Note: the PDK is modified. The flow below ran on IHP SG13G2 with a modified .lib file, in which the cells' delays, pin capacitances and power were randomly rescaled. The results are therefore not those of the original IHP SG13G2. The other PDK files (.lef, .gds, wire RC) are unchanged.

$ cat src/rtl/mips_multicycle_control.sv
// mips_multicycle_control: Moore FSM sequencing the multicycle MIPS datapath strobes
module mips_multicycle_control #(
    parameter int CNT_BITS = 32
) (
    input  logic                clk,
    input  logic                reset,
    input  logic [5:0]          Op,
    input  logic [5:0]          Funct,
    input  logic                Zero,
    output logic                IorD,
    output logic                MemWrite,
    output logic                IRWrite,
    output logic                RegDst,
    output logic                MemtoReg,
    output logic                RegWrite,
    output logic                ALUSrcA,
    output logic [1:0]          ALUSrcB,
    output logic [2:0]          ALUControl,
    output logic [1:0]          PCSrc,
    output logic                Branch,
    output logic                PCEn,
    output logic [3:0]          state,
    output logic                illegal,
    output logic [CNT_BITS-1:0] instr_count
);
    typedef enum logic [3:0] {
        FETCH, DECODE, MEMADR, MEMREAD, MEMWB, MEMWRITE,
        EXECUTE, ALUWB, BRANCH, ADDIEX, ADDIWB, JUMP
    } state_t;

    typedef struct packed {
        logic       iord;
        logic       mem_write;
        logic       ir_write;
        logic       reg_dst;
        logic       mem_to_reg;
        logic       reg_write;
        logic       alu_src_a;
        logic [1:0] alu_src_b;
        logic [2:0] alu_control;
        logic [1:0] pc_src;
        logic       branch;
        logic       pc_write;
    } ctrl_t;

    state_t cur, nxt;
    ctrl_t  ctrl;
    logic   funct_ok, bad, retire;

    function automatic logic [2:0] alu_of(input logic [5:0] f);
        return f == 6'b100000 ? 3'b010 :
               f == 6'b100010 ? 3'b110 :
               f == 6'b100100 ? 3'b000 :
               f == 6'b100101 ? 3'b001 :
               f == 6'b101010 ? 3'b111 : 3'b010;
    endfunction

    // Strobes are computed for the state being entered so they register alongside it
    function automatic ctrl_t ctrl_of(input state_t s, input logic [5:0] f);
        ctrl_t c;
        c = '0;
        c.alu_control = 3'b010;
        case (s)
            FETCH:    begin c.ir_write = 1'b1; c.pc_write = 1'b1; c.alu_src_b = 2'b01; end
            DECODE:   c.alu_src_b = 2'b11;
            MEMADR,
            ADDIEX:   begin c.alu_src_a = 1'b1; c.alu_src_b = 2'b10; end
            MEMREAD:  c.iord = 1'b1;
            MEMWB:    begin c.mem_to_reg = 1'b1; c.reg_write = 1'b1; end
            MEMWRITE: begin c.iord = 1'b1; c.mem_write = 1'b1; end
            EXECUTE:  begin c.alu_src_a = 1'b1; c.alu_control = alu_of(f); end
            ALUWB:    begin c.reg_dst = 1'b1; c.reg_write = 1'b1; end
            BRANCH:   begin c.alu_src_a = 1'b1; c.alu_control = 3'b110; c.pc_src = 2'b01; c.branch = 1'b1; end
            ADDIWB:   c.reg_write = 1'b1;
            JUMP:     begin c.pc_src = 2'b10; c.pc_write = 1'b1; end
            default:  c = ctrl;
        endcase
        return c;
    endfunction

    assign funct_ok = Funct inside {6'b100000, 6'b100010, 6'b100100, 6'b100101, 6'b101010};

    // Next-state decode; unused encodings fall back to FETCH
    always_comb begin
        nxt = FETCH;
        case (cur)
            FETCH:   nxt = DECODE;
            DECODE:  nxt = (Op == 6'b100011 || Op == 6'b101011) ? MEMADR :
                           Op == 6'b000000 ? EXECUTE :
                           Op == 6'b000100 ? BRANCH :
                           Op == 6'b001000 ? ADDIEX :
                           Op == 6'b000010 ? JUMP : FETCH;
            MEMADR:  nxt = Op == 6'b100011 ? MEMREAD : MEMWRITE;
            MEMREAD: nxt = MEMWB;
            EXECUTE: nxt = ALUWB;
            ADDIEX:  nxt = ADDIWB;
            default: nxt = FETCH;
        endcase
    end

    assign bad    = (cur == DECODE && nxt == FETCH) || (cur == EXECUTE && !funct_ok);
    assign retire = cur inside {MEMWB, MEMWRITE, ALUWB, BRANCH, ADDIWB, JUMP};

    // State, registered strobes, sticky illegal flag and retired-instruction counter
    always_ff @(posedge clk) begin
        if (reset) begin
            cur         <= FETCH;
            ctrl        <= ctrl_of(FETCH, Funct);
            illegal     <= 1'b0;
            instr_count <= '0;
        end else begin
            cur         <= nxt;
            ctrl        <= ctrl_of(nxt, Funct);
            illegal     <= illegal | bad;
            instr_count <= instr_count + {{(CNT_BITS-1){1'b0}}, retire};
        end
    end

    assign IorD       = ctrl.iord;
    assign MemWrite   = ctrl.mem_write;
    assign IRWrite    = ctrl.ir_write;
    assign RegDst     = ctrl.reg_dst;
    assign MemtoReg   = ctrl.mem_to_reg;
    assign RegWrite   = ctrl.reg_write;
    assign ALUSrcA    = ctrl.alu_src_a;
    assign ALUSrcB    = ctrl.alu_src_b;
    assign ALUControl = ctrl.alu_control;
    assign PCSrc      = ctrl.pc_src;
    assign Branch     = ctrl.branch;
    assign PCEn       = ctrl.pc_write | (ctrl.branch & Zero);
    assign state      = cur;
endmodule
$ cat config.mk
export PLATFORM = ihp-sg13g2
export DESIGN_NAME = mips_multicycle_control
export DESIGN_NICKNAME = d
export VERILOG_FILES = /design/src/rtl/mips_multicycle_control.sv
export SDC_FILE = /design/constraint.sdc
export NUM_CORES = 1
export LEC_CHECK = 0
export BUFFER_PORTS_ARGS = -buffer_cell sg13g2_buf_4
export CAP_MARGIN = 20
export CELL_PAD_IN_SITES_DETAIL_PLACEMENT = 2
export CELL_PAD_IN_SITES_GLOBAL_PLACEMENT = 2
export CORE_MARGIN = 20
export CORE_UTILIZATION = 39
export CTS_BUF_LIST = sg13g2_buf_4 sg13g2_buf_8
export DETAILED_ROUTE_END_ITERATION = 10
export LIB_FILES = /design/modified/sg13g2_stdcell_typ_1p20V_25C.lib
export PLACE_DENSITY = 0.95
export RECOVER_POWER = 25
export SLEW_MARGIN = 10
export SYNTH_ARGS = -nofsm -noshare
export SYNTH_HDL_FRONTEND = slang
export SYNTH_SLANG_ARGS = --single-unit
$ cat constraint.sdc
create_clock -name clk -period 2.8 [get_ports clk]
set_clock_uncertainty 0.15 [all_clocks]
set_input_delay 0.56 -clock clk [delete_from_list [all_inputs] [get_ports clk]]
set_output_delay 0.56 -clock clk [all_outputs]
set_load 0.03 [all_outputs]
$ cat ihp-sg13g2_excerpts/config.mk
# Excerpt of ihp-sg13g2/config.mk
# The design's config.mk overrides what is set with ?=.
export DONT_USE_CELLS += \
sg13g2_lgcp_1 \
sg13g2_sighold \
sg13g2_slgcp_1 \
sg13g2_dfrbp_2
export CORE_MARGIN ?= 17.5
export PLACE_DENSITY ?= 0.65
export MIN_ROUTING_LAYER    ?= Metal2
export MAX_ROUTING_LAYER    ?= Metal5
$ cat ihp-sg13g2_excerpts/tech.lef
# Excerpt of ihp-sg13g2/lef/sg13g2_tech.lef
LAYER Metal2
  TYPE ROUTING ;
  DIRECTION VERTICAL ;
  PITCH 0.48 ;
  WIDTH 0.20 ;
END Metal2
LAYER Metal3
  TYPE ROUTING ;
  DIRECTION HORIZONTAL ;
  PITCH 0.42 ;
  WIDTH 0.20 ;
END Metal3
LAYER Metal4
  TYPE ROUTING ;
  DIRECTION VERTICAL ;
  PITCH 0.48 ;
  WIDTH 0.20 ;
END Metal4
LAYER Metal5
  TYPE ROUTING ;
  DIRECTION HORIZONTAL ;
  PITCH 0.42 ;
  WIDTH 0.20 ;
END Metal5
# Excerpt of ihp-sg13g2/lef/sg13g2_stdcell.lef
SITE CoreSite
  CLASS CORE ;
  SIZE 0.48 BY 3.78 ;
END CoreSite
$ cat ihp-sg13g2_excerpts/setRC.tcl
# Excerpt of ihp-sg13g2/setRC.tcl
# Resistance in kohm and capacitance in pF, per um of wire. Final timing uses extracted values instead.
set_layer_rc -layer Metal2 -resistance 2.53519E-03 -capacitance 1.69121E-04
set_layer_rc -layer Metal3 -resistance 1.54329E-03 -capacitance 1.82832E-04
set_layer_rc -layer Metal4 -resistance 6.31424E-04 -capacitance 1.66454E-04
set_layer_rc -layer Metal5 -resistance 6.84051E-04 -capacitance 8.57431E-05
set_wire_rc -signal -resistance 2.07259E-03 -capacitance 1.73072E-04
set_wire_rc -clock -resistance 2.48603E-03 -capacitance 1.44812E-04
$ cat ihp-sg13g2_excerpts/modified/cells.lib
/* modified .lib: these are not the original PDK's values */
/* An excerpt, not the whole library; the values are the modified ones that the flow read. Cells:
   for some kinds of gate, the type with the most total area after synthesis of the first run. Some
   cells of the worst setup path after layout of the first run are included. Delay tables are given
   for some arcs of that path, cut to the rows and columns near its slews and loads. Of an arc's
   conditions, only those that set its delay on the path are kept. Further tables are examples, with
   their first few index points only. Everything else is left out. */
/* /design/modified/sg13g2_stdcell_typ_1p20V_25C.lib (modified) */
library (sg13g2_stdcell_typ_1p20V_25C) {
  delay_model : table_lookup;
  capacitive_load_unit (1,pf);
  leakage_power_unit : "1pW";
  time_unit : "1ns";
  voltage_unit : "1V";
  nom_voltage : 1.2;
  power_lut_template (POWER_7x7ds1) {
    variable_1 : input_transition_time;
    variable_2 : total_output_net_capacitance;
  }
  lu_table_template (TIMING_DELAY_7x7ds1) {
    variable_1 : input_net_transition;
    variable_2 : total_output_net_capacitance;
  }
  power_lut_template (passive_POWER_7x1ds1) {
    variable_1 : input_transition_time;
  }
  cell (sg13g2_a21o_1) {
    area : 12.7008;
    pin (X) {
      direction : "output";
      function : "((A1*A2)+B1)";
      timing () {
        related_pin : "A2";
        timing_sense : positive_unate;
        timing_type : combinational;
        when : "!B1";
        cell_rise (TIMING_DELAY_7x7ds1) {
          index_1 ("0.0186, 0.0966, 0.174");
          index_2 ("0.001, 0.0234, 0.039");
          values ( \
            "0.0618244, 0.113353, 0.145404", \
            "0.086075, 0.137913, 0.169962", \
            "0.103785, 0.156422, 0.188524" \
          );
        }
      }
    }
    pin (A1) {
      direction : "input";
      capacitance : 0.00239147;
    }
    pin (A2) {
      direction : "input";
      capacitance : 0.00247046;
    }
    pin (B1) {
      direction : "input";
      capacitance : 0.00231583;
    }
  }
  cell (sg13g2_a21oi_1) {
    area : 9.072;
    cell_leakage_power : 98.4502;
    pin (Y) {
      direction : "output";
      function : "!((A1*A2)+B1)";
    }
    pin (A1) {
      direction : "input";
      capacitance : 0.00265225;
    }
    pin (A2) {
      direction : "input";
      capacitance : 0.00268355;
    }
    pin (B1) {
      direction : "input";
      capacitance : 0.0025329;
    }
  }
  cell (sg13g2_and3_1) {
    area : 12.7008;
    cell_leakage_power : 151.062;
    pin (X) {
      direction : "output";
      function : "(A*B*C)";
      timing () {
        related_pin : "A";
        timing_sense : positive_unate;
        timing_type : combinational;
        cell_rise (TIMING_DELAY_7x7ds1) {
          index_1 ("0.0186, 0.0966");
          index_2 ("0.001, 0.0234");
          values ( \
            "0.0512432, 0.0943396", \
            "0.069369, 0.112756" \
          );
        }
      }
    }
    pin (A) {
      direction : "input";
      capacitance : 0.0019525;
    }
    pin (B) {
      direction : "input";
      capacitance : 0.0019361;
    }
    pin (C) {
      direction : "input";
      capacitance : 0.00194231;
    }
  }
  cell (sg13g2_buf_1) {
    area : 7.2576;
    cell_leakage_power : 76.1187;
    pin (X) {
      direction : "output";
      function : "A";
    }
    pin (A) {
      direction : "input";
      capacitance : 0.00174281;
    }
  }
  cell (sg13g2_buf_4) {
    area : 14.5152;
    pin (X) {
      direction : "output";
      function : "A";
      timing () {
        related_pin : "A";
        timing_sense : positive_unate;
        timing_type : combinational;
        cell_rise (TIMING_DELAY_7x7ds1) {
          index_1 ("0.0186, 0.0966");
          index_2 ("0.001, 0.0936");
          values ( \
            "0.0517298, 0.106925", \
            "0.0821703, 0.138228" \
          );
        }
      }
    }
    pin (A) {
      direction : "input";
      capacitance : 0.00285066;
    }
  }
  cell (sg13g2_dfrbpq_1) {
    area : 48.9888;
    cell_leakage_power : 321.625;
    pin (Q) {
      direction : "output";
      function : "IQ";
      timing () {
        related_pin : "CLK";
        timing_sense : non_unate;
        timing_type : rising_edge;
        cell_rise (TIMING_DELAY_7x7ds1) {
          index_1 ("0.0186, 0.0966");
          index_2 ("0.001, 0.0234, 0.039");
          values ( \
            "0.151623, 0.214909, 0.256926", \
            "0.188067, 0.251911, 0.29404" \
          );
        }
      }
    }
    pin (CLK) {
      direction : "input";
      capacitance : 0.00315744;
      internal_power () {
        rise_power (passive_POWER_7x1ds1) {
          index_1 ("0.0186, 0.0966");
          values ( \
            "0.0082851, 0.00799537" \
          );
        }
      }
    }
    pin (D) {
      direction : "input";
      capacitance : 0.00161837;
    }
    pin (RESET_B) {
      direction : "input";
      capacitance : 0.00579879;
    }
    ff (IQ,IQN) {
      clear : "RESET_B'";
      clocked_on : "CLK";
      next_state : "D";
    }
  }
  cell (sg13g2_inv_1) {
    area : 5.4432;
    cell_leakage_power : 72.4537;
    pin (Y) {
      direction : "output";
      function : "!(A)";
      timing () {
        related_pin : "A";
        timing_sense : negative_unate;
        timing_type : combinational;
        cell_rise (TIMING_DELAY_7x7ds1) {
          index_1 ("0.0186, 0.0966, 0.174");
          index_2 ("0.001, 0.0234");
          values ( \
            "0.0148066, 0.0611258", \
            "0.02868, 0.0917129", \
            "0.0356107, 0.115942" \
          );
        }
      }
    }
    pin (A) {
      direction : "input";
      capacitance : 0.0025807;
    }
  }
  cell (sg13g2_nand3_1) {
    area : 9.072;
    cell_leakage_power : 73.2352;
    pin (Y) {
      direction : "output";
      function : "!(A*B*C)";
      timing () {
        related_pin : "A";
        timing_sense : negative_unate;
        timing_type : combinational;
        cell_rise (TIMING_DELAY_7x7ds1) {
          index_1 ("0.0186, 0.0966");
          index_2 ("0.001, 0.0234, 0.039");
          values ( \
            "0.0135779, 0.0473752, 0.0702918", \
            "0.0261259, 0.070155, 0.0938084" \
          );
        }
      }
    }
    pin (A) {
      direction : "input";
      capacitance : 0.002563;
    }
    pin (B) {
      direction : "input";
      capacitance : 0.00267845;
    }
    pin (C) {
      direction : "input";
      capacitance : 0.00265146;
    }
  }
  cell (sg13g2_nor2_1) {
    area : 7.2576;
    cell_leakage_power : 68.8265;
    pin (Y) {
      direction : "output";
      function : "!(A+B)";
      timing () {
        related_pin : "A";
        timing_sense : negative_unate;
        timing_type : combinational;
        cell_rise (TIMING_DELAY_7x7ds1) {
          index_1 ("0.0186, 0.0966, 0.174");
          index_2 ("0.001, 0.0234, 0.039");
          values ( \
            "0.0247493, 0.102021, 0.154991", \
            "0.0387103, 0.120384, 0.173531", \
            "0.0462961, 0.136406, 0.190231" \
          );
        }
      }
      internal_power () {
        related_pin : "B";
        rise_power (POWER_7x7ds1) {
          index_1 ("0.0186, 0.0966, 0.174");
          index_2 ("0.001, 0.0234, 0.039");
          values ( \
            "0.00169615, 0.0020134, 0.00201531", \
            "0.00163281, 0.00182107, 0.00184804", \
            "0.00174982, 0.00180427, 0.00181873" \
          );
        }
      }
    }
    pin (A) {
      direction : "input";
      capacitance : 0.00301027;
    }
    pin (B) {
      direction : "input";
      capacitance : 0.00288987;
    }
  }
  cell (sg13g2_o21ai_1) {
    area : 9.072;
    cell_leakage_power : 81.0496;
    pin (Y) {
      direction : "output";
      function : "!((A1+A2)*B1)";
      timing () {
        related_pin : "A1";
        timing_sense : negative_unate;
        timing_type : combinational;
        cell_rise (TIMING_DELAY_7x7ds1) {
          index_1 ("0.0186, 0.0966");
          index_2 ("0.001, 0.0234");
          values ( \
            "0.043447, 0.145358", \
            "0.0619764, 0.166421" \
          );
        }
      }
    }
    pin (A1) {
      direction : "input";
      capacitance : 0.00360756;
    }
    pin (A2) {
      direction : "input";
      capacitance : 0.00357444;
    }
    pin (B1) {
      direction : "input";
      capacitance : 0.0034343;
    }
  }
  cell (sg13g2_or3_1) {
    area : 12.7008;
    cell_leakage_power : 97.5384;
    pin (X) {
      direction : "output";
      function : "(A+B+C)";
      timing () {
        related_pin : "A";
        timing_sense : positive_unate;
        timing_type : combinational;
        cell_rise (TIMING_DELAY_7x7ds1) {
          index_1 ("0.0186, 0.0966");
          index_2 ("0.001, 0.0234");
          values ( \
            "0.0432528, 0.088572", \
            "0.0706461, 0.11623" \
          );
        }
      }
    }
    pin (A) {
      direction : "input";
      capacitance : 0.0020235;
    }
    pin (B) {
      direction : "input";
      capacitance : 0.00197155;
    }
    pin (C) {
      direction : "input";
      capacitance : 0.0018744;
    }
  }
  cell (sg13g2_tiehi) {
    area : 7.2576;
    cell_leakage_power : 69.6793;
    pin (L_HI) {
      direction : "output";
      function : "1";
    }
  }
  cell (sg13g2_xor2_1) {
    area : 14.5152;
    cell_leakage_power : 225.477;
    pin (X) {
      direction : "output";
      function : "(A^B)";
      timing () {
        related_pin : "A";
        timing_sense : non_unate;
        timing_type : combinational;
        cell_rise (TIMING_DELAY_7x7ds1) {
          index_1 ("0.0186, 0.0966");
          index_2 ("0.001, 0.0234, 0.039");
          values ( \
            "0.0463937, 0.150627, 0.222016", \
            "0.0689983, 0.176776, 0.248397" \
          );
        }
      }
      internal_power () {
        related_pin : "B";
        rise_power (POWER_7x7ds1) {
          index_1 ("0.0186, 0.0966, 0.174");
          index_2 ("0.001, 0.0234, 0.039");
          values ( \
            "0.00660518, 0.00621598, 0.00601477", \
            "0.00595742, 0.00590582, 0.00577582", \
            "0.00581274, 0.00583243, 0.00573702" \
          );
        }
      }
    }
    pin (A) {
      direction : "input";
      capacitance : 0.00666451;
    }
    pin (B) {
      direction : "input";
      capacitance : 0.00595731;
    }
  }
}
(results with the modified .lib)
### Yosys cells after proc, flatten, opt, wreduce, memory -nomap -nowiden

Index checks and enable logic that the tools add are counted.

| word-level totals | value |
|---|---|
| word-level logic and storage cells | 114 |
| bits in registers | 53 |
| bits of input ports | 15 |
| output and inout port bits | 53 |

| operators by class | value |
|---|---|
| add/sub/neg operators | 1 |
| bitwise operators | 3 |
| mux-type cells | 24 |
| equality and inequality tests | 32 |
| reduce and logical (&&, ||, !) cells | 39 |

Operators with widths:

| kind | number |
|---|---|
| $reduce_or A11 Y1 | 5 |
| $eq A6 B6 Y1 const B | 7 |
| $reduce_or A10 Y1 | 4 |
| $add A32 B1 Y32 | 1 |
| $eq A4 B3 Y1 const B | 8 |
| $eq A4 B4 Y1 const B | 8 |
| $pmux W4 S6 | 1 |
| $mux W4 | 5 |
| $mux W3 | 6 |
| $pmux W1 S2 | 9 |
| $reduce_bool A2 Y1 | 9 |
| $eq A4 B2 Y1 const B | 4 |
| $reduce_or A8 Y1 | 2 |
| $pmux W3 S3 | 1 |
| $reduce_or A9 Y1 | 1 |
| $eq A4 B1 Y1 const B | 2 |
| $logic_not A4 Y1 | 2 |
| $pmux W2 S4 | 1 |
| $eq A6 B2 Y1 const B | 1 |
| $eq A6 B3 Y1 const B | 1 |
| $eq A6 B4 Y1 const B | 1 |
| $logic_not A6 Y1 | 1 |
| $pmux W2 S3 | 1 |
| $reduce_bool A3 Y1 | 2 |
| 11 further kinds | 16 |

### Depth between registers and ports, before layout

Gate-level depths: netlist of the first run.

| logic depth | value |
|---|---|
| word-level depth | 11 |
| gate-level depth with buffers | 9 |
| gate-level depth less buffers | 6 |

### Worst setup path after synthesis of the first run

Ideal clock, no wire load.

| timing path | value |
|---|---|
| path type | in2out |
| start point | input port Zero |
| end point | output port PCEn |
| slack | 1.404 ns |
| required time | 2.090 ns |
| data arrival time | 0.686 ns |
| stages | 1 |
| buffers on the path | 0 |
| path through | a21o_1 |

| on the way | value |
|---|---|
| longest elaborated chain between the ends | 2 |

Ends and longest elaborated chain:

| element | RTL line | source |
|---|---|---|
| start, declared | 9 | `input logic Zero,` |
| $and A1 B1 Y1 | 130 | `assign PCEn = ctrl.pc_write \| (ctrl.branch & Zero);` |
| $or A1 B1 Y1 | 130 |  |
| end, declared | 21 | `output logic PCEn,` |

No other way between the ends.

### Worst setup path after layout of the first run

Ends and elaborated chain as after synthesis.

### Use of the excerpt's cells after synthesis of the first run

Cells by type:

| cell | number | area (sq um) |
|---|---|---|
| dfrbpq_1 | 52 | 2547.4 |
| xor2_1 | 23 | 333.8 |
| nor2_1 | 41 | 297.6 |
| nand3_1 | 14 | 127.0 |
| buf_1 | 13 | 94.3 |
| and3_1 | 7 | 88.9 |
| a21oi_1 | 9 | 81.6 |
| inv_1 | 9 | 49.0 |
| or3_1 | 3 | 38.1 |
| o21ai_1 | 4 | 36.3 |
| buf_4 | 2 | 29.0 |
| a21o_1 | 2 | 25.4 |
| tiehi | 1 | 7.3 |
| types not in the excerpt (18) | 89 | 1034.0 |
| all cells | 269 | 4789.8 |

### Worst setup path after layout of the first run, arc by arc

With extracted wires. A load is pins plus wire; the timer also models wire resistance, so a delay can differ from the table's value at that load.

| launch | value |
|---|---|
| path type | in2out |
| arrival at the input port | 0.5600 ns |

Arc by arc:

| cell | timing arc | edges | wire delay to the input (ns) | input transition (ns) | fanout | load (pF) | arc delay (ns) | output arrival (ns) |
|---|---|---|---|---|---|---|---|---|
| buf_4 | A to X | rise to rise | 0.0000 | 0.0001 | 1 | 0.0040 | 0.0463 | 0.6064 |
| a21o_1 | A2 to X | rise to rise | 0.0000 | 0.0155 | 1 | 0.0047 | 0.0694 | 0.6758 |
| buf_4 | A to X | rise to rise | 0.0000 | 0.0252 | 1 | 0.0353 | 0.0745 | 0.7503 |

| end of the path | value |
|---|---|
| data arrival time | 0.7509 ns |
| required time | 2.0900 ns |
| slack | 1.3391 ns |

(results with the modified .lib)
==> reports/results.ini, run 1 <==
[floorplan]
row_count=28
core_area_mm2=0.0117
start_util=0.410
dieWidth_um=151
tap_cells=0
dieHeight_um=151
dieArea_mm2=0.0227
io_pins=68

[clock_tree]
cts_resized=0
hold_buffers=0
cts_setup_buffers=0
clk_pin_slew_ns=0.04
clkLatencyLatePin_ns=0.16
htree_levels=3
cts_tree=done
ctsRootBufferMaster=buf_4
max-clock-path-buffers=2
clock_sinks=52
cts_buffers=9

[critical_path]
crit_required_ns=2.09
slowest_delay_ns=0.07
ff2ff_path_depth=8
arrival_ns=0.75
path_cells=buf_4 > a21o_1 > buf_4
crit_top_cell=buf_4
r2r_slack_ns=1.35
rr_startpoint=state[1]
crit_path_end_kind=output pin
critPathLaunchType=input pin
path_max_fanout=1
worstSetupPathType=input pin to output pin
timing.rr.end=instr_count[21]
crit_slowest_cell=a21o_1

[route]
dr.pass1.iters=4
antenna_left=0
drt_iter0_markers=100
wirelength_um=10300
vias=2109
routedWlPerCell_um=26.4
drc_errors=0
drt-vias-per-instance=5.38

[synth]
avgSynthCellArea_um2=17.8
muxShareOfSynthArea=0
yosys_warnings=1
ys_ff_latch=52
yosys.area_share.simple=0.258
synth_xor_area_frac=0.100
synth_comb_area_leader=simple AND/OR/NAND/NOR gates
yosys-top-cells-area=dfrbpq_1, xor2_1, nor2_1
netlist-cell-type-count=31
synth_top_area_share=0.532
synthCells=269
yosys.area.top_type=dfrbpq_1
yosysSeqAreaShare=0.532
synth-compound-area-share=0.0534
netlist_area_mm2=0.00479

[place]
dp_hpwl_um=8420
io_buffers=67
place_inst=379
gp_congestion=0.508
dpl_cell_area_mm2=0.00599

[global_routing]
grt_max_degree=9
antenna_found_initial=0
overflow=0
grt_usage=0.0638
grt_pass1_vias=2369
grt_pass1_wl_um=16100

[sta]
max_freq_mhz=685
worst_pin_slew_ns=0.303
drv_fanout=0
slew-limit-headroom=0.879
setup_violations=0
fin_crit_ns=1.46
setup_tns_ns=0
rsz0062_at_grt=no
slew_viol_final=0
hold_viol_final=0
finalCritPeriodShare=0.522

[job]
max-cap-violations=0

[hold_path]
hold_start=illegal
min_path_cells=2
min_path_type=flip-flop to flip-flop
hold_path_end=illegal

[layout]
syn_to_final_growth_pct=26.1
antennaDiodeCount=0
nNetsFinal=405
fillers=747
layout-drive-gt1-share=0.179
final_area_mm2=0.00604
stdcell_count=392

[pwr]
power.leakage_nw=411
p_per_area_mw_per_mm2=186
ir_drop_mv=1.37

[run_status]
status=completed

## per-layer routing
layer / up-vias / wire length, um / GRT usage
Metal3: 14 / 4130 / 0.0899
Metal4: 0 / 49 / 0
Metal5: - / 0 / 0
Metal2: 970 / 6160 / 0.175
Metal1: 1125 / - / -
## metrics by stage
step                hold slack, ns  setup slack [ns]  utilization  power, mW
finish                       0.132              1.34        0.517       1.12
global route                 0.147              1.23        0.517       1.17
CTS                          0.134              1.34        0.529       1.14
global placement             0.114              1.34        0.513      0.837
floorplan                    0.183              1.40            -      0.813
detailed placement           0.124              1.34        0.513      0.839
## where the power goes
part / internal, mW / switching (mW) / total, mW
combinational: 0.0223 / 0.0448 / 0.0671
sequential: 0.757 / 0.00420 / 0.761
clock: 0.123 / 0.171 / 0.294
## registers in the layout, summed over array words and instances (netlist names)
name and flops:
PCSrc 1, RegDst 1, instr_count 32, Branch 1
IorD 1, illegal 1, RegWrite 1, state 4
IRWrite 1, ctrl 1, ALUControl 3, MemWrite 1
ALUSrcA 1, MemtoReg 1, ALUSrcB 2
## worst max-delay path: cells and delay by family
family / cells / cell delay [ns]
AOI/OAI and AO/OA: 1 / 0.07
buffers and inverters: 2 / 0.12
## synthesized netlist by cell type
library cell  instances
a21o_1                2
a21oi_1               9
a21oi_2               1
a221oi_1              3
a22oi_1               5
and2_1                3
and3_1                7
and4_1                2
buf_1                13
buf_16                1
buf_4                 2
buf_8                 2
dfrbpq_1             52
inv_1                 9
nand2_1              16
nand2b_1              6
nand2b_2              2
nand3_1              14
nand4_1               7
nor2_1               41
nor2b_1              11
nor3_1                9
nor4_2                4
o21ai_1               4
or2_1                 4
or3_1                 3
or4_1                 1
or4_2                 2
tiehi                 1
xnor2_1              10
xor2_1               23
## logic make-up (layout without fill, tap and decap cells)
| family | Yosys count | after routing |
|---|---|---|
| other cells | 1 | 52 |
| buf+inv | 27 | 99 |
| xor+xnor | 33 | 33 |
| flops | 52 | 52 |
| simple gates | 132 | 132 |
| compound gates | 24 | 24 |
## placed cells by master, fill, tap and decap left out, types with 4 or more instances in the layout
| cell type | instances |
|---|---|
| xnor2_1 | 10 |
| nand2b_1 | 7 |
| nor4_2 | 4 |
| buf_1 | 28 |
| or2_1 | 4 |
| and3_1 | 7 |
| buf_4 | 62 |
| a21oi_1 | 9 |
| dfrbpq_1 | 52 |
| xor2_1 | 23 |
| a22oi_1 | 5 |
| o21ai_1 | 4 |
| nand2_1 | 16 |
| nand3_1 | 14 |
| nor3_1 | 9 |
| inv_1 | 9 |
| nor2b_1 | 11 |
| nor2_1 | 41 |
| nand4_1 | 7 |
| tiehi | 52 |
## worst max path at each step
stage | start | end | slack (ns) | cells after the start
final | Zero | PCEn | 1.34 | 3
after global routing | state[1] | instr_count[21] | 1.23 | 8
after CTS | Zero | PCEn | 1.34 | 3
after detailed placement | Zero | PCEn | 1.34 | 3
after global placement | Zero | PCEn | 1.34 | 3
after floorplan | Zero | PCEn | 1.40 | 1
## cell type report
class	instances	area (um2)	share of cell area
Clock buffer	13	189	0.0312
Inverter	9	49.0	0.00811
Tie cell	52	377	0.0625
Timing Repair Buffer	77	914	0.151
Sequential cell	52	2550	0.422
Multi-Input combinational cell	189	1960	0.325
(Power assumes the default switching activity.)
==> run 2, diff against run 1 <==
Settings changed: ABC_AREA set to 1, CORE_UTILIZATION 39 to 34, PLACE_DENSITY 0.95 to 0.9.
Clock period 2.8 ns to 1.45 ns, I/O delays scaled along.
(results with the modified .lib)
==> run 2 against run 1 <==
Compared with the run above:
- non-clock buffer count unchanged
- clock power is 95% higher
- sequential power up 93%
- via count grew 5.2%
- sequential cell count unchanged
- worst setup slack worse by 1.2 ns
- area after synthesis fell by 3.9%
- highest routed layer unchanged
- critical endpoint is now instr_count[31]
- combinational power up 110%
- hold slack got worse by 0.017 ns
- die area rose by 7.4%
- sequential share of layout area is 0.37 points higher
- synthesized cell count grew 17%
==> reports/results.ini, run 2 <==
[route]
drt_iter0_markers=82  ; was 100
antenna_left=0  ; unchanged
wirelength_um=10700  ; was 10300 um
vias=2218  ; was 2109
routedWlPerCell_um=24.0  ; was 26.4 um
wl_metal2_um=6220  ; was 6160 um
drc_errors=0  ; unchanged
dr_wl_metal3_um=4280  ; was 4130 um
routed-wl-metal4_um=177  ; was 49 um
drt-vias-per-instance=4.98  ; was 5.38
top_layer=Metal4  ; unchanged
dr.pass1.iters=4  ; unchanged

[layout]
fillers=909  ; was 747
stdcell_count=445  ; was 392
final_util=0.455  ; was 0.517
mostFrequentLayoutCell=buf_4  ; unchanged
syn_to_final_growth_pct=30.4  ; was 26.1%
nNetsFinal=458  ; was 405
largest_register_ffs=32  ; unchanged
layout-drive-gt1-share=0.180  ; was 0.179
regMostFlops=instr_count  ; unchanged
mostFrequentLayoutCells=buf_4, inv_1, nor2_1  ; was buf_4, dfrbpq_1, tiehi
final_area_mm2=0.00600  ; was 0.00604 mm2
antennaDiodeCount=0  ; unchanged

[critical_path]
crit_slowest_cell=dfrbpq_1  ; was a21o_1
crit_cells=15  ; was 3
rr_startpoint=state[0]  ; was state[1]
worstSetupPathType=flip-flop to flip-flop  ; was input pin to output pin
crit_top_cell=nand4_1  ; was buf_4
cp-startpoint=state[0]  ; was Zero
crit_required_ns=1.35  ; was 2.09 ns
cp_top_family=simple AND/OR/NAND/NOR gates  ; was buffers and inverters
worst-path-buf-inv=1  ; was 2
slowest_delay_ns=0.21  ; was 0.07 ns
crit_path_end_kind=flip-flop  ; was output pin
timing.rr.end=instr_count[31]  ; was instr_count[21]
arrival_ns=1.22  ; was 0.75 ns
critPathLaunchType=flip-flop  ; was input pin
cp-endpoint=instr_count[31]  ; was PCEn
path_cells=inv_2 > nand2_2 > nand2_2 > nand2_2 > nand4_1 > nor3_2 > nand4_1 > nor3_2 > nand4_1 > nor2b_2 > nand4_1 > nor2b_2 > nand3_1 > nand2_1 > nor2b_2  ; was buf_4 > a21o_1 > buf_4
r2r_slack_ns=0.13  ; was 1.35 ns
ff2ff_path_depth=15  ; was 8
path_max_fanout=6  ; was 1

[pwr]
pwr-share-seq=0.674  ; was 0.678
pwr-share-comb=0.063  ; was 0.060
power_frac_clock=0.263  ; was 0.262
ir_drop_mv=8.29  ; was 1.37 mV
switching_power_mw=0.438  ; was 0.220 mW
p_int_mw=1.74  ; was 0.902 mW
swShare=0.201  ; was 0.196
p_per_area_mw_per_mm2=363  ; was 186 mW/mm2
power.leakage_nw=518  ; was 411 nW

[global_routing]
grt_usage=0.0620  ; was 0.0638
antenna_found_initial=0  ; unchanged
overflow=0  ; unchanged
grt_pass1_wl_um=16900  ; was 16100 um
grt_pass1_vias=2479  ; was 2369
grt_max_degree=9  ; unchanged

[sta]
slew-limit-headroom=0.948  ; was 0.879
slew_viol_final=0  ; unchanged
setup_violations=0  ; unchanged
max_freq_mhz=756
drv_fanout=0  ; unchanged
finalCritPeriodShare=0.912
fin_crit_ns=1.32
worst_pin_slew_ns=0.129  ; was 0.303 ns
hold_viol_final=0  ; unchanged

[synth]
netlist-cell-type-count=24  ; was 31
avgSynthCellArea_um2=14.6  ; was 17.8 um2
synth_top_area_share=0.554  ; was 0.532
synthTopCellsByCount=inv_1, nor2_1, dfrbpq_1  ; was dfrbpq_1, nor2_1, xor2_1
netlist_area_mm2=0.00460  ; was 0.00479 mm2
yosys_warnings=1  ; unchanged
synthCells=316  ; was 269
yosysMostFrequentCell=inv_1  ; was dfrbpq_1
synth-main-ff-cell=dfrbpq_1  ; unchanged
yosysSeqAreaShare=0.554  ; was 0.532
yosys-top-cells-area=dfrbpq_1, nor2_1, inv_1  ; was dfrbpq_1, xor2_1, nor2_1
yosys.area.top_type=dfrbpq_1  ; unchanged
ys_ff_latch=52  ; unchanged

[clock_tree]
max-clock-path-buffers=2  ; unchanged
clk_pin_slew_ns=0.04  ; about the same
hold_buffers=0  ; unchanged
cts_buffers=9  ; unchanged
ctsRootBufferMaster=buf_4  ; unchanged
clkLatencyLatePin_ns=0.16  ; about the same
cts_tree=done  ; unchanged
htree_levels=3  ; unchanged
clock_sinks=52  ; unchanged

[hold_path]
min_path_type=input pin to flip-flop  ; was flip-flop to flip-flop

[floorplan]
start_util=0.349  ; was 0.410
row_count=30  ; was 28
tap_cells=0  ; unchanged
dieHeight_um=156  ; was 151 um
io_pins=68  ; unchanged
dieArea_mm2=0.0244  ; was 0.0227 mm2
dieWidth_um=156  ; was 151 um
core_area_mm2=0.0132  ; was 0.0117 mm2

[run_status]
status=completed  ; unchanged

[place]
gp_congestion=0.491  ; was 0.508
place_inst=430  ; was 379
io_buffers=67  ; unchanged
dpl_cell_area_mm2=0.00591  ; was 0.00599 mm2
dp_hpwl_um=8990  ; was 8420 um

[job]
max-cap-violations=0  ; unchanged

==> run 2: cell count changes after synthesis, moves of 11 or more <==
cell and change:
inv_1 +53, nand2_1 +22, nor3_1 +14, xor2_1 -23, o21ai_1 +11, nor2_1 +13
==> run 2: kinds of logic after synthesis <==
family	share of synthesized area
simple gates	0.302
buf+inv	0.0986
flops	0.554
compound gates	0.0438
other cells	0.00158
==> run 2: layer usage <==
layer / global-route usage / up-vias
Metal1: - / 1207
Metal2: 0.171 / 978
Metal3: 0.0873 / 33
Metal5: 0 / -
Metal4: 0 / 0
==> run 2: worst min-delay path: stages <==
cell and delay [ns]:
buf_4 0.04, nand3_1 0.02, o21ai_1 0.03
==> run 2: how the worst min path moves through the flow <==
stage | startpoint | end | slack [ns] | cells past startpoint
finish | Funct[0] | ALUControl[0] | 0.11 | 3
global route | Funct[0] | ALUControl[0] | 0.10 | 3
global placement | instr_count[29] | instr_count[29] | 0.11 | 2
floorplan | instr_count[24] | instr_count[24] | 0.17 | 2
detailed placement | instr_count[25] | instr_count[25] | 0.11 | 2
CTS | reset | instr_count[24] | 0.09 | 2
==> run 2: power by group through the flow <==
stage | clock network, mW | logic (mW) | registers, mW
6_report | 0.573 | 0.138 | 1.47
5_1_grt | 0.645 | 0.158 | 1.47
4_1_cts | 0.600 | 0.145 | 1.47
3_5_place_dp | 0 | 0.144 | 1.49
3_3_place_gp | 0 | 0.137 | 1.49
2_1_floorplan | 0 | 0.0746 | 1.49
==> run 2: area by class of cell <==
cell class,instances,area (um2),area share
tie cells,52,377,0.0629
flip-flops and latches,52,2550,0.425
inverters,66,367,0.0611
clock buffers,13,189,0.0315
repair buffers,77,922,0.154
multi-input cells,185,1590,0.266
==> run 2: repair_timing <==
item	4_1_cts	5_1_grt
resized for setup	0	2
setup endpoints to repair	0	8
setup buffers	0	2
==> run 2: per-stage QoR <==
step	TNS [ns]	total power, mW	setup WS (ns)	hold slack, ns
finish	0	2.18	0.127	0.115
global route	-0.0133	2.27	-0.00843	0.103
CTS	0	2.21	0.0671	0.0924
detailed placement	0	1.63	0.0950	0.109
global placement	0	1.62	0.182	0.107
floorplan	0	1.57	0.136	0.168
